$ cat config.mk
export PLATFORM = asap7
export DESIGN_NAME = an_encoder_seq
export DESIGN_NICKNAME = d
export VERILOG_FILES = /design/src/rtl/an_encoder_seq.sv
export SDC_FILE = /design/constraint.sdc
export NUM_CORES = 1
export LEC_CHECK = 0
export BUFFER_PORTS_ARGS = -buffer_cell BUFx4_ASAP7_75t_R
export CAP_MARGIN = 20
export CORE_ASPECT_RATIO = 0.6
export CORE_MARGIN = 1.5
export CORE_UTILIZATION = 40
export CORNER = TC
export CTS_CLUSTER_DIAMETER = 25
export DETAILED_ROUTE_END_ITERATION = 6
export PLACE_DENSITY = 0.68
export SLEW_MARGIN = 20
export SYNTH_ARGS = -nofsm -noshare
export SYNTH_HDL_FRONTEND = slang
export SYNTH_SLANG_ARGS = --single-unit
$ cat constraint.sdc
# times in ps, capacitances in fF
create_clock -name clk -period 867 [get_ports clk]
set_clock_uncertainty 10 [all_clocks]
set_input_delay 173.4 -clock clk [delete_from_list [all_inputs] [get_ports clk]]
set_output_delay 173.4 -clock clk [all_outputs]
set_load 5 [all_outputs]
$ cat src/rtl/an_encoder_seq.sv
// Sequential AN-code encoder: code = A*N built by shift-and-add over the bits of A,
// one bit per cycle, with optional single-bit error injection on the finished codeword.
module an_encoder_seq #(
   parameter int A     = 13,
   parameter int K     = 8,
   parameter int CW    = 12,
   parameter int ABITS = $clog2(A + 1),
   parameter int EW    = $clog2(CW)
) (
   input  logic          clk,
   input  logic          rst_n,
   input  logic          in_valid,
   output logic          in_ready,
   input  logic [K-1:0]  data_in,
   input  logic          err_en,
   input  logic [EW-1:0] err_pos,
   output logic          out_valid,
   input  logic          out_ready,
   output logic [CW-1:0] code_out,
   output logic [15:0]   word_cnt
);

   if (((longint'(1) << K) - 1) * A > (longint'(1) << CW) - 1) begin : g_cw_too_narrow
      $error("an_encoder_seq: (2^K-1)*A does not fit in CW bits");
   end
   if (A < 3 || (A % 2) == 0) begin : g_bad_a
      $error("an_encoder_seq: A must be odd and >= 3");
   end

   localparam int IW = (ABITS > 1) ? $clog2(ABITS) : 1;
   localparam logic [ABITS-1:0] A_VEC    = ABITS'(A);
   localparam logic [IW-1:0]    IDX_LAST = IW'(ABITS - 1);

   typedef enum logic [1:0] {S_IDLE, S_MUL, S_DONE} state_t;

   state_t          state_q, state_d;
   logic [CW-1:0]   acc_q, acc_d;
   logic [CW-1:0]   mcand_q, mcand_d;
   logic [IW-1:0]   idx_q, idx_d;
   logic            een_q, een_d;
   logic [EW-1:0]   epos_q, epos_d;
   logic [CW-1:0]   code_q, code_d;
   logic [15:0]     cnt_q, cnt_d;

   logic [CW-1:0]   partial, sum, flip;

   always_ff @(posedge clk or negedge rst_n) begin
      if (!rst_n) state_q <= S_IDLE;
      else        state_q <= state_d;
   end

   always_ff @(posedge clk or negedge rst_n) begin
      if (!rst_n) begin
         acc_q   <= '0;
         mcand_q <= '0;
         idx_q   <= '0;
         een_q   <= 1'b0;
         epos_q  <= '0;
         code_q  <= '0;
         cnt_q   <= '0;
      end else begin
         acc_q   <= acc_d;
         mcand_q <= mcand_d;
         idx_q   <= idx_d;
         een_q   <= een_d;
         epos_q  <= epos_d;
         code_q  <= code_d;
         cnt_q   <= cnt_d;
      end
   end

   // Positions at or beyond CW leave the codeword untouched.
   always_comb begin
      partial = A_VEC[idx_q] ? (mcand_q << idx_q) : '0;
      sum     = acc_q + partial;
      flip    = '0;
      if (een_q && ({1'b0, epos_q} < (EW+1)'(CW)))
         flip = {{(CW-1){1'b0}}, 1'b1} << epos_q;
   end

   always_comb begin
      state_d = state_q;
      acc_d   = acc_q;
      mcand_d = mcand_q;
      idx_d   = idx_q;
      een_d   = een_q;
      epos_d  = epos_q;
      code_d  = code_q;
      cnt_d   = cnt_q;
      case (state_q)
         S_IDLE: begin
            if (in_valid) begin
               mcand_d = CW'(data_in);
               een_d   = err_en;
               epos_d  = err_pos;
               acc_d   = '0;
               idx_d   = '0;
               state_d = S_MUL;
            end
         end
         S_MUL: begin
            acc_d = sum;
            idx_d = idx_q + 1'b1;
            if (idx_q == IDX_LAST) begin
               code_d  = sum ^ flip;
               idx_d   = '0;
               state_d = S_DONE;
            end
         end
         S_DONE: begin
            if (out_ready) begin
               cnt_d   = cnt_q + 16'd1;
               state_d = S_IDLE;
            end
         end
         default: state_d = S_IDLE;
      endcase
   end

   always_comb begin
      in_ready  = (state_q == S_IDLE);
      out_valid = (state_q == S_DONE);
      code_out  = code_q;
      word_cnt  = cnt_q;
   end

endmodule

### Yosys cells after proc, flatten, opt, wreduce, memory -nomap -nowiden

Index checks and enable logic that the tools add are counted.

| storage, ports and cells | value |
|---|---|
| register bits | 57 |
| output and inout bits | 30 |
| word-level logic and storage cells | 43 |

| operators by class | value |
|---|---|
| add/subtract/negate cells | 3 |
| $lt $le $gt $ge | 2 |
| equality and inequality tests | 6 |
| shifts and indexed selects | 2 |
| muxes and demuxes | 13 |
| bitwise logic cells | 1 |
| reduce and logical (&&, ||, !) cells | 8 |

Operators by type and width:

| operator | count |
|---|---|
| $mux 12 | 3 |
| $pmux 12 s2 | 1 |
| $add 16x1->16 const B | 1 |
| $add 12x12->12 | 1 |
| $shl 1x4->12 const A | 1 |
| $shl 8x2->12 | 1 |
| $xor 12x12->12 | 1 |
| $mux 2 | 5 |
| $reduce_and 2->1 | 4 |
| $pmux 2 s3 | 1 |
| $eq 2x2->1 const B | 2 |
| $lt 4x4->1 const B | 1 |
| $ne 2x2->1 const B | 2 |
| $pmux 2 s2 | 1 |
| $lt 2x3->1 const B | 1 |
| $reduce_and 3->1 | 1 |
| $add 2x1->2 const B | 1 |
| $bmux 1 s2 | 1 |
| $eq 2x1->1 const B | 1 |
| $logic_not 2->1 | 1 |
| $ne 2x1->1 const B | 1 |
| $reduce_bool 2->1 | 1 |
| $logic_and 1x1->1 | 1 |
| $mux 1 | 1 |

### Longest topological paths before layout

Gate-level depths: netlist of the first run.

| depth | value |
|---|---|
| depth in word-level cells | 5 |
| mapped depth | 12 |
| depth with buffers taken out | 11 |

### Least setup slack after synthesis of the first run

Ideal clock, no wire load.

| path | value |
|---|---|
| kind | input port to flip-flop |
| from | in out_ready |
| to | reg cnt_q[15] (netlist: word_cnt[15]) |
| arrival | 493.0 ps |
| slack | 355.4 ps |
| cell stages on the path | 8 |
| cell sequence | INVx1 OR5x1 OR3x1 OR5x1 OR5x1 OR3x1 NOR2x1 XNOR2x2 |

| between the ends | value |
|---|---|
| longest elaborated chain between the ends | 1 |

RTL lines:

| item | RTL line | source |
|---|---|---|
| from (decl) | 18 | `input logic out_ready,` |
| $reduce_and 2->1 (no line) | n/a |  |
| to (signal assigned) | 68 | `cnt_q <= cnt_d;` |
| to (decl) | 43 | `logic [15:0] cnt_q, cnt_d;` |

Every way passes these cells.
A chain may end at the register's enable or synchronous reset.

### Worst setup path in the final report of the first run

| path | value |
|---|---|
| from | reg idx_q[0] |
| to | reg code_q[7] (netlist: code_out[7]) |

| between the ends | value |
|---|---|
| longest elaborated chain between the ends | 5 |

RTL lines:

| item | RTL line | source |
|---|---|---|
| from (decl) | 39 | `logic [IW-1:0] idx_q, idx_d;` |
| from (signal assigned) | 64 | `idx_q <= idx_d;` |
| $bmux 1 s2 | 74 | `partial = A_VEC[idx_q] ? (mcand_q << idx_q) : '0;` |
| $mux 1 (implied by the code) | 74 |  |
| $mux 12 | 74 |  |
| $add 12x12->12 | 75 | `sum = acc_q + partial;` |
| $xor 12x12->12 | 105 | `code_d = sum ^ flip;` |
| to (signal assigned) | 67 | `code_q <= code_d;` |
| to (decl) | 42 | `logic [CW-1:0] code_q, code_d;` |

Several ways; a longest one is shown, not always the timed one. The select of a mux whose other input is x is not followed.

==> results.py, run 1 <==
metrics = {
    "timing": {
        "hold_violations": 0,
        "final.period_utilization": 0.6602,
        "relSlewSlack": 0.2921,
        "rsz0062_at_grt": "no",
        "fin_crit_ps": 572.4,
        "fin_setup_tns_ps": 0,
        "setup_violations": 0,
        "whs_ps": 47.24,
        "fmax_ghz": 1.747,
        "final_max_slew_viol_count": 0,
        "tightest_slew_ps": 226.5,
    },
    "drt": {
        "drt_iter0_drc": 62,
        "vias": 3697,
        "viasPerCell": 6.771,
        "ant_nets": 0,
        "wl_per_cell_um": 1.929,
        "post-route-drc-count": 0,
        "drt_wl_total_um": 1053,
        "firstDrtPassIters": 4,
    },
    "layout": {
        "insertedDiodeCount": 0,
        "seqCellArea_um2": 21.61,
        "num-fill-cells": 671,
        "drive_above_1_share": 0.3382,
        "area_growth_pct": 17.66,
        "multi_input_area_um2": 28.12,
        "stdcell_area_um2": 62.94,
        "final_nets": 497,
    },
    "cts": {
        "root_buffer": "BUFx4",
        "htree_levels": 3,
        "tritoncts": "built",
        "clkLatencyLatePin_ps": 63,
        "clock_path_buffers": 2,
        "postCtsSetupBuffers": 0,
        "clk_pin_slew_ps": 20,
        "numCtsBuffers": 9,
        "cts_hold_buf": 0,
        "ctsResizeCount": 0,
        "cts_num_sinks": 57,
    },
    "pwr": {
        "total_leakage_power_nw": 42.11,
        "ir_drop_mv": 2.258,
        "power_density_mw_per_mm2": 8852,
    },
    "yosys": {
        "synth_area_per_cell_um2": 0.1404,
        "ys.flop_type": "DFFASRHQNx1",
        "ys_top_cells_by_area": "DFFASRHQNx1, XNOR2x2, AO21x1",
        "synth_warnings": 1,
        "synthArstFlopShare": 1.000,
        "synth_top_area_frac": 0.4039,
        "synth_area_um2": 53.49,
        "yosysUniqueCellTypes": 35,
        "yosysTopAreaCell": "DFFASRHQNx1",
        "synth-seq-area-share": 0.4039,
        "synth-seq-cells": 57,
        "postSynthCellCount": 381,
    },
    "placement": {
        "dp_hpwl_um": 824.8,
        "routabilityCongestion": 0.5950,
        "io_buffer_count": 46,
        "placed_cell_area_um2": 61.34,
    },
    "worst_setup_path": {
        "cp-end-kind": "flop",
        "crit_required_ps": 901,
        "cp_max_fo": 20,
        "crit_arrival_ps": 606,
        "slowest_stage": "DFFASRHQNx1",
        "cp_cell_sequence": "NAND2x1 > OR2x2 > FAx1 > FAx1 > INVx1 > OA33x2 > AO32x1 > OAI21x1 > XNOR2x2 > XNOR2x2 > OA21x2",
        "max_stage_delay_ps": 117,
        "cp-start-kind": "flop",
        "worstSetupPathType": "flop to flop",
    },
    "global_routing": {
        "grt_pass1_vias": 3251,
        "grtUsageTotal": 0.06056,
        "grt_pass1_wl_um": 1642,
        "overflow": 0,
        "grt_max_degree": 58,
    },
    "floorplan": {
        "num_rows": 32,
        "die-area_um2": 214.4,
        "die_w_um": 17.93,
        "coreArea_um2": 128.8,
        "die_h_um": 11.96,
        "initial_core_util": 0.4154,
        "num_io_pins": 47,
    },
    "outcome": {
        "status": "finished clean",
    },
    "min_path": {
        "hp-class": "flop to flop",
    },
    "job": {
        "cap_viol_max_count": 0,
    },
}
[cell usage in the layout (no fill, tap or decap), types with 2 or more instances in the layout]
cell / n
AO221x1: 2
OA21x2: 12
NAND2x1: 21
NOR3x1: 3
DFFASRHQNx1: 57
BUFx4: 55
AND2x2: 16
INVx3: 2
TIEHIx1: 57
XOR2x2: 6
OAI22x1: 8
OA22x2: 2
AO211x2: 3
OA211x2: 7
OR2x2: 13
AO32x1: 4
BUFx8: 2
AND4x1: 3
AND3x1: 11
AO21x1: 32
NAND3x1: 2
OAI21x1: 10
INVx1: 57
MAJx2: 5
NOR2x1: 20
XNOR2x2: 34
OR3x1: 22
OR5x1: 4
FAx1: 2
[cell families (layout without fill, tap and decap cells)]
logic type / Yosys count / after routing / synth area share
and+or+nand+nor: 116 / 116 / 0.2001
AOI/OAI and AO/OA: 86 / 86 / 0.1859
buffers and inverters: 74 / 119 / 0.06950
DFF: 57 / 57 / 0.4039
xor gates and xnor gates: 40 / 40 / 0.1199
adders and majority gates: 7 / 7 / 0.01990
other: 1 / 57 / 0.0008177
[registers in the layout (all words and copies together), names as in the netlist]
name	cells
een_q	1
idx_q	2
code_out	12
mcand_q	8
epos_q	4
acc_q	12
state_q	2
word_cnt	16
[power by group]
group	leakage, nW	internal, mW	switching (mW)	total (mW)
clock network	1.94	0.0284	0.0301	0.0585
logic	30.4	0.173	0.162	0.336
registers	9.81	0.117	0.0461	0.163
total	42.1	0.318	0.239	0.557
[worst paths after layout]
check / from / slack, ps / depth (start not counted) / end
min in group asynchronous: rst_n / 118 / 1 / code_out[8]
max in group asynchronous: rst_n / 678 / 1 / idx_q[1]
max reg2reg: idx_q[0] / 295 / 11 / code_out[7]
max: idx_q[0] / 295 / 11 / code_out[7]
min: acc_q[2] / 47 / 1 / acc_q[2]
min reg2reg: acc_q[2] / 47 / 1 / acc_q[2]
[cell usage after synthesis (all sizes together), types with 2 or more instances]
cell,n
AND4,3
AND3,11
OA211,7
OR3,22
NAND3,2
AND2,16
AO211,3
OAI21,10
AO221,2
NAND2,21
OR5,4
FA,2
BUF,16
AO21,32
NOR3,3
OA21,12
AO32,4
OAI22,8
NOR2,20
XOR2,6
OA22,2
XNOR2,34
MAJ,5
OR2,13
DFFASRHQN,57
INV,58
[worst max-delay path: cells and delay by family, from the launching register on]
family          cells  cell delay, ps
compound gates      4             127
xor+xnor            2              74
simple gates        2             117
flops               1             117
buf+inv             1              17
fa+ha+maj           2              88
[metrics by stage]
| step | power [mW] | utilization | instances | setup slack, ps |
|---|---|---|---|---|
| finish | 0.5572 | 0.4888 | 546 | 294.6 |
| global route | 0.5771 | 0.4888 | 546 | 275.7 |
| CTS | 0.5587 | 0.4888 | 546 | 298.5 |
| detailed placement | 0.5001 | 0.4763 | 531 | 302.3 |
| global placement | 0.4965 | 0.4763 | 531 | 313.9 |
| floorplan | 0.4494 | - | 437 | 355.4 |
[area by class of cell]
cell class / instances / area share
Inverter: 58 / 0.04054
Sequential cell: 57 / 0.3433
Clock inverter: 4 / 0.005328
Clock buffer: 11 / 0.02015
Tie cell: 57 / 0.03961
Multi-Input combinational cell: 249 / 0.4468
Timing Repair Buffer: 46 / 0.07459
Tap cell: 64 / 0.02965
[routing by layer]
metal / part of all wire / vias up / wire length [µm] / GRT usage
M2: 0.47 / 2054 / 492 / 0.1561
M7: 0 / - / 0 / 0
M6: 0 / 0 / 0 / 0
M5: 0.017 / 0 / 18 / 0.01393
M4: 0.099 / 32 / 104 / 0.02645
M1: - / 1393 / - / -
M3: 0.42 / 218 / 437 / 0.1012
No activity file was read; power rests on OpenSTA's default activity.
==> run 2, diff against run 1 <==
Settings changed: PLACE_DENSITY 0.68 to 0.7.
Clock period 867 ps to 459 ps, I/O delays scaled along.
==> results.py, run 2 (synthesized netlist as in run 1, its figures left out) <==
metrics = {
    "cts": {
        "postCtsSetupBuffers": 0,
        "cts_num_sinks": 57,
        "clock_path_buffers": 2,
        "htree_levels": 3,
        "root_buffer": "BUFx4",
        "ctsResizeCount": 0,
        "cts_hold_buf": 0,
        "tritoncts": "built",
        "clkLatencyLatePin_ps": 62,
        "clk_pin_slew_ps": 19,
        "numCtsBuffers": 9,
    },
    "drt": {
        "viasPerCell": 6.593,
        "firstDrtPassIters": 4,
        "ant_nets": 0,
        "wl_m4_um": 120,
        "vias": 3692,
        "drt_wl_total_um": 1060,
        "post-route-drc-count": 0,
        "wl_per_cell_um": 1.893,
        "drt_iter0_drc": 91,
        "m2_length_um": 495,
        "m3_length_um": 430,
    },
    "pwr": {
        "p_comb_frac": 0.614,
        "power_density_mw_per_mm2": 16810,
        "total_leakage_power_nw": 44.53,
        "p_switching_mw": 0.4511,
        "pwr-share-seq": 0.272,
        "finalPower_mw": 1.082,
        "clock_power_share": 0.114,
        "p_int_mw": 0.6312,
        "ir_drop_mv": 5.162,
        "swShare": 0.4168,
    },
    "timing": {
        "relSlewSlack": 0.4993,
        "tightest_slew_ps": 160.2,
        "rsz0062_at_grt": "no",
        "fmax_ghz": 2.287,
        "setup_violations": 0,
        "final_max_slew_viol_count": 0,
        "fin_setup_tns_ps": 0,
        "hold_violations": 0,
        "fin_crit_ps": 437.2,
        "final.period_utilization": 0.9526,
    },
    "global_routing": {
        "grtUsageTotal": 0.06179,
        "overflow": 0,
        "grt_pass1_vias": 3384,
        "grt_pass1_wl_um": 1676,
        "grt_max_degree": 58,
    },
    "layout": {
        "insertedDiodeCount": 0,
        "largest_reg_flops": 16,
        "area_growth_pct": 20.39,
        "final_nets": 510,
        "layout_common_cells": "INVx1, DFFASRHQNx1, TIEHIx1",
        "drive_above_1_share": 0.3589,
    },
    "placement": {
        "routabilityCongestion": 0.5713,
        "io_buffer_count": 46,
        "dp_hpwl_um": 839.4,
    },
    "worst_setup_path": {
        "cp_cell_sequence": "BUFx3 > NAND2x1 > OA211x2 > FAx1 > INVx1 > OA33x2 > AO32x1 > OAI21x1 > XNOR2x2 > XNOR2x2 > OA21x2",
        "cp-end-kind": "flop",
        "path_common_cell": "XNOR2x2",
        "reg2reg_slack_ps": 22,
        "cp-start-kind": "flop",
        "crit_required_ps": 492,
        "worstSetupPathType": "flop to flop",
        "crit_arrival_ps": 471,
        "slowest_stage": "DFFASRHQNx1",
        "cp_max_fo": 15,
        "max_stage_delay_ps": 69,
    },
    "floorplan": {
        "die_h_um": 11.96,
        "coreArea_um2": 128.8,
        "die-area_um2": 214.4,
        "num_rows": 32,
        "num_io_pins": 47,
        "initial_core_util": 0.4154,
        "die_w_um": 17.93,
    },
    "outcome": {
        "status": "finished clean",
    },
    "job": {
        "cap_viol_max_count": 0,
    },
    "min_path": {
        "hp-class": "input port to async pin",
    },
}
==> run 2: changes by cell type in the layout (fill, tap and decap cells not counted), sizes merged <==
cell / change
BUF: +17
INV: -3
==> run 2: power groups by stage <==
stage                     Combinational, mW  Sequential (mW)  Clock (mW)
after global placement                0.658            0.295           0
after floorplan                       0.575            0.276           0
after CTS                             0.665            0.294       0.125
after global routing                  0.691            0.299       0.131
after detailed placement              0.663            0.297           0
final                                 0.664            0.295       0.123
==> run 2: worst max-delay path: cells and delay by family, from the launching register on <==
kind                     cells  cell delay [ps]
AND/OR/NAND/NOR              1               12
adder cells (fa/ha/maj)      1               31
AO/OA/AOI/OAI                5              168
flip-flops                   1               69
XOR/XNOR                     2               74
buffers and inverters        2               53
==> run 2: layout make-up <==
cell class,instances,area [µm²]
fillers,642,64.37
inverters,58,2.552
repair buffers,59,5.832
flip-flops and latches,57,21.61
clock inverters,1,0.07290
tie cells,57,2.493
well taps,64,1.866
clock buffers,15,1.793
multi-input cells,249,28.18
==> run 2: metrics by stage <==
stage	area, µm²	cells	utilization	setup slack (ps)	hold slack, ps
final	64.40	560	0.5001	21.77	39.03
after global routing	64.40	560	0.5001	9.143	34.35
after CTS	64.40	560	0.5001	23.92	43.80
after detailed placement	62.53	544	0.4856	23.27	48.09
after global placement	62.53	544	0.4856	27.10	47.45
after floorplan	56.02	437	-	5.988	45.56
==> run 2: path summary, 6_finish.rpt <==
| kind | from | to | cells after the start |
|---|---|---|---|
| setup / recovery | idx_q[1] | code_out[7] | 11 |
| hold / removal | rst_n | code_out[6] | 1 |
| setup reg to reg | idx_q[1] | code_out[7] | 11 |
| hold reg to reg | acc_q[2] | acc_q[2] | 1 |
| max in group asynchronous | rst_n | mcand_q[6] | 1 |
| min in group clk | err_pos[3] | epos_q[3] | 2 |
==> run 2: metal layers <==
layer | part of all wire | up-vias | GRT usage
M1 | - | 1420 | -
M2 | 0.47 | 2041 | 0.1632
M3 | 0.41 | 207 | 0.1017
M4 | 0.11 | 24 | 0.02736
M5 | 0.013 | 0 | 0.01118
M6 | 0 | 0 | 0
M7 | 0 | - | 0
==> run 3, diff against run 2 <==
Settings changed: CTS_BUF_LIST set to BUFx4_ASAP7_75t_R.
==> results.py, run 3 (synthesized netlist as in run 1, its figures left out) <==
metrics = {
    "worst_setup_path": {
        "max_stage_delay_ps": 70,
        "path_common_cell": "XNOR2x2",
        "path_buf_inv": 2,
        "cp_cell_sequence": "BUFx3 > NAND2x1 > OA211x2 > FAx1 > INVx1 > OA33x2 > AO32x1 > OAI21x1 > XNOR2x2 > XNOR2x2 > OA21x2",
        "cp_max_fo": 15,
        "critical-path-top-delay-family": "compound AO/OA/AOI/OAI gates",
        "slowest_stage": "DFFASRHQNx1",
        "worstSetupPathType": "flop to flop",
        "crit_arrival_ps": 473,
        "cp-end-kind": "flop",
        "cp-start-kind": "flop",
        "crit_required_ps": 492,
    },
    "layout": {
        "final_cells": 560,
        "drive_above_1_share": 0.3589,
        "layout_common_cells": "INVx1, DFFASRHQNx1, TIEHIx1, BUFx4, XNOR2x2",
        "largest_reg_flops": 16,
        "stdcell_area_um2": 63.96,
        "final_nets": 510,
        "utilization": 0.4967,
        "insertedDiodeCount": 0,
        "area_growth_pct": 19.57,
    },
    "global_routing": {
        "grt_max_degree": 58,
        "overflow": 0,
        "grt_pass1_wl_um": 1676,
        "grtUsageTotal": 0.06169,
        "grt_pass1_vias": 3386,
    },
    "timing": {
        "whs_ps": 39.56,
        "tightest_slew_ps": 152.8,
        "fmax_ghz": 2.275,
        "rsz0062_at_grt": "no",
        "final.period_utilization": 0.9575,
        "relSlewSlack": 0.5223,
        "final_max_slew_viol_count": 0,
        "setup_ws_ps": 19.52,
        "fin_setup_tns_ps": 0,
        "setup_violations": 0,
        "hold_violations": 0,
        "fin_crit_ps": 439.5,
    },
    "drt": {
        "drt_wl_total_um": 1061,
        "firstDrtPassIters": 4,
        "post-route-drc-count": 0,
        "wl_per_cell_um": 1.895,
        "ant_nets": 0,
        "viasPerCell": 6.673,
        "vias": 3737,
        "drt_iter0_drc": 76,
    },
    "cts": {
        "postCtsSetupBuffers": 0,
        "clk_pin_slew_ps": 20,
        "tritoncts": "built",
        "root_buffer": "BUFx4",
        "ctsResizeCount": 0,
        "htree_levels": 3,
        "clock_path_buffers": 2,
        "numCtsBuffers": 9,
        "cts_hold_buf": 0,
        "clkLatencyLatePin_ps": 61,
        "cts_num_sinks": 57,
    },
    "floorplan": {
        "num_io_pins": 47,
        "die_w_um": 17.93,
        "die-area_um2": 214.4,
        "num_rows": 32,
        "coreArea_um2": 128.8,
        "die_h_um": 11.96,
        "initial_core_util": 0.4154,
    },
    "job": {
        "cap_viol_max_count": 0,
    },
    "placement": {
        "io_buffer_count": 46,
        "placed_cell_area_um2": 62.53,
        "dp_hpwl_um": 839.4,
        "dp.cells": 544,
        "routabilityCongestion": 0.5713,
        "place_ws_ps": 23.27,
    },
    "pwr": {
        "p_int_mw": 0.6060,
        "swShare": 0.4275,
        "total_leakage_power_nw": 43.82,
        "clock_power_share": 0.094,
        "ir_drop_mv": 4.830,
        "p_switching_mw": 0.4525,
        "finalPower_mw": 1.058,
        "pwr-share-seq": 0.278,
        "power_density_mw_per_mm2": 16550,
        "p_comb_frac": 0.628,
    },
    "outcome": {
        "status": "finished clean",
    },
    "min_path": {
        "hp-class": "input port to async pin",
    },
}
## run 3: final timing paths
path / from / to / slack (ps) / depth (start not counted)
min in group clk: err_pos[3] / epos_q[3] / 46 / 2
setup reg to reg: idx_q[1] / code_out[7] / 20 / 11
setup / recovery: idx_q[1] / code_out[7] / 20 / 11
hold / removal: rst_n / code_out[6] / 40 / 1
hold reg to reg: acc_q[2] / acc_q[2] / 48 / 1
max in group asynchronous: rst_n / epos_q[2] / 355 / 1
## run 3: layer usage
layer | part of all wire | wire length, µm | vias up | global-route usage
M1 | - | - | 1420 | -
M4 | 0.11 | 120 | 27 | 0.02627
M2 | 0.47 | 494 | 2059 | 0.1629
M5 | 0.012 | 13 | 0 | 0.01177
M3 | 0.41 | 432 | 231 | 0.1020
M7 | 0 | 0 | - | 0
M6 | 0 | 0 | 0 | 0
## run 3: power groups by stage
stage	sequential, mW	clock (mW)	combinational (mW)
floorplan	0.276	0	0.575
global placement	0.295	0	0.658
detailed placement	0.297	0	0.663
CTS	0.294	0.101	0.665
global route	0.299	0.106	0.691
finish	0.295	0.0995	0.664
## run 3: final cells by class
class                   count  area (µm²)
fillers                   643       64.81
multi-input cells         249       28.18
flip-flops and latches     57       21.61
repair buffers             59       5.832
inverters                  58       2.552
tie cells                  57       2.493
well taps                  64       1.866
clock buffers              11       1.123
clock inverters             5      0.3062
## run 3: worst register-to-register path: cells and delay by family (launching register included)
family	cells	stage delay (ps)
fa+ha+maj	1	32
xor+xnor	2	75
buf+inv	2	54
flops	1	70
compound gates	5	168
simple gates	1	13
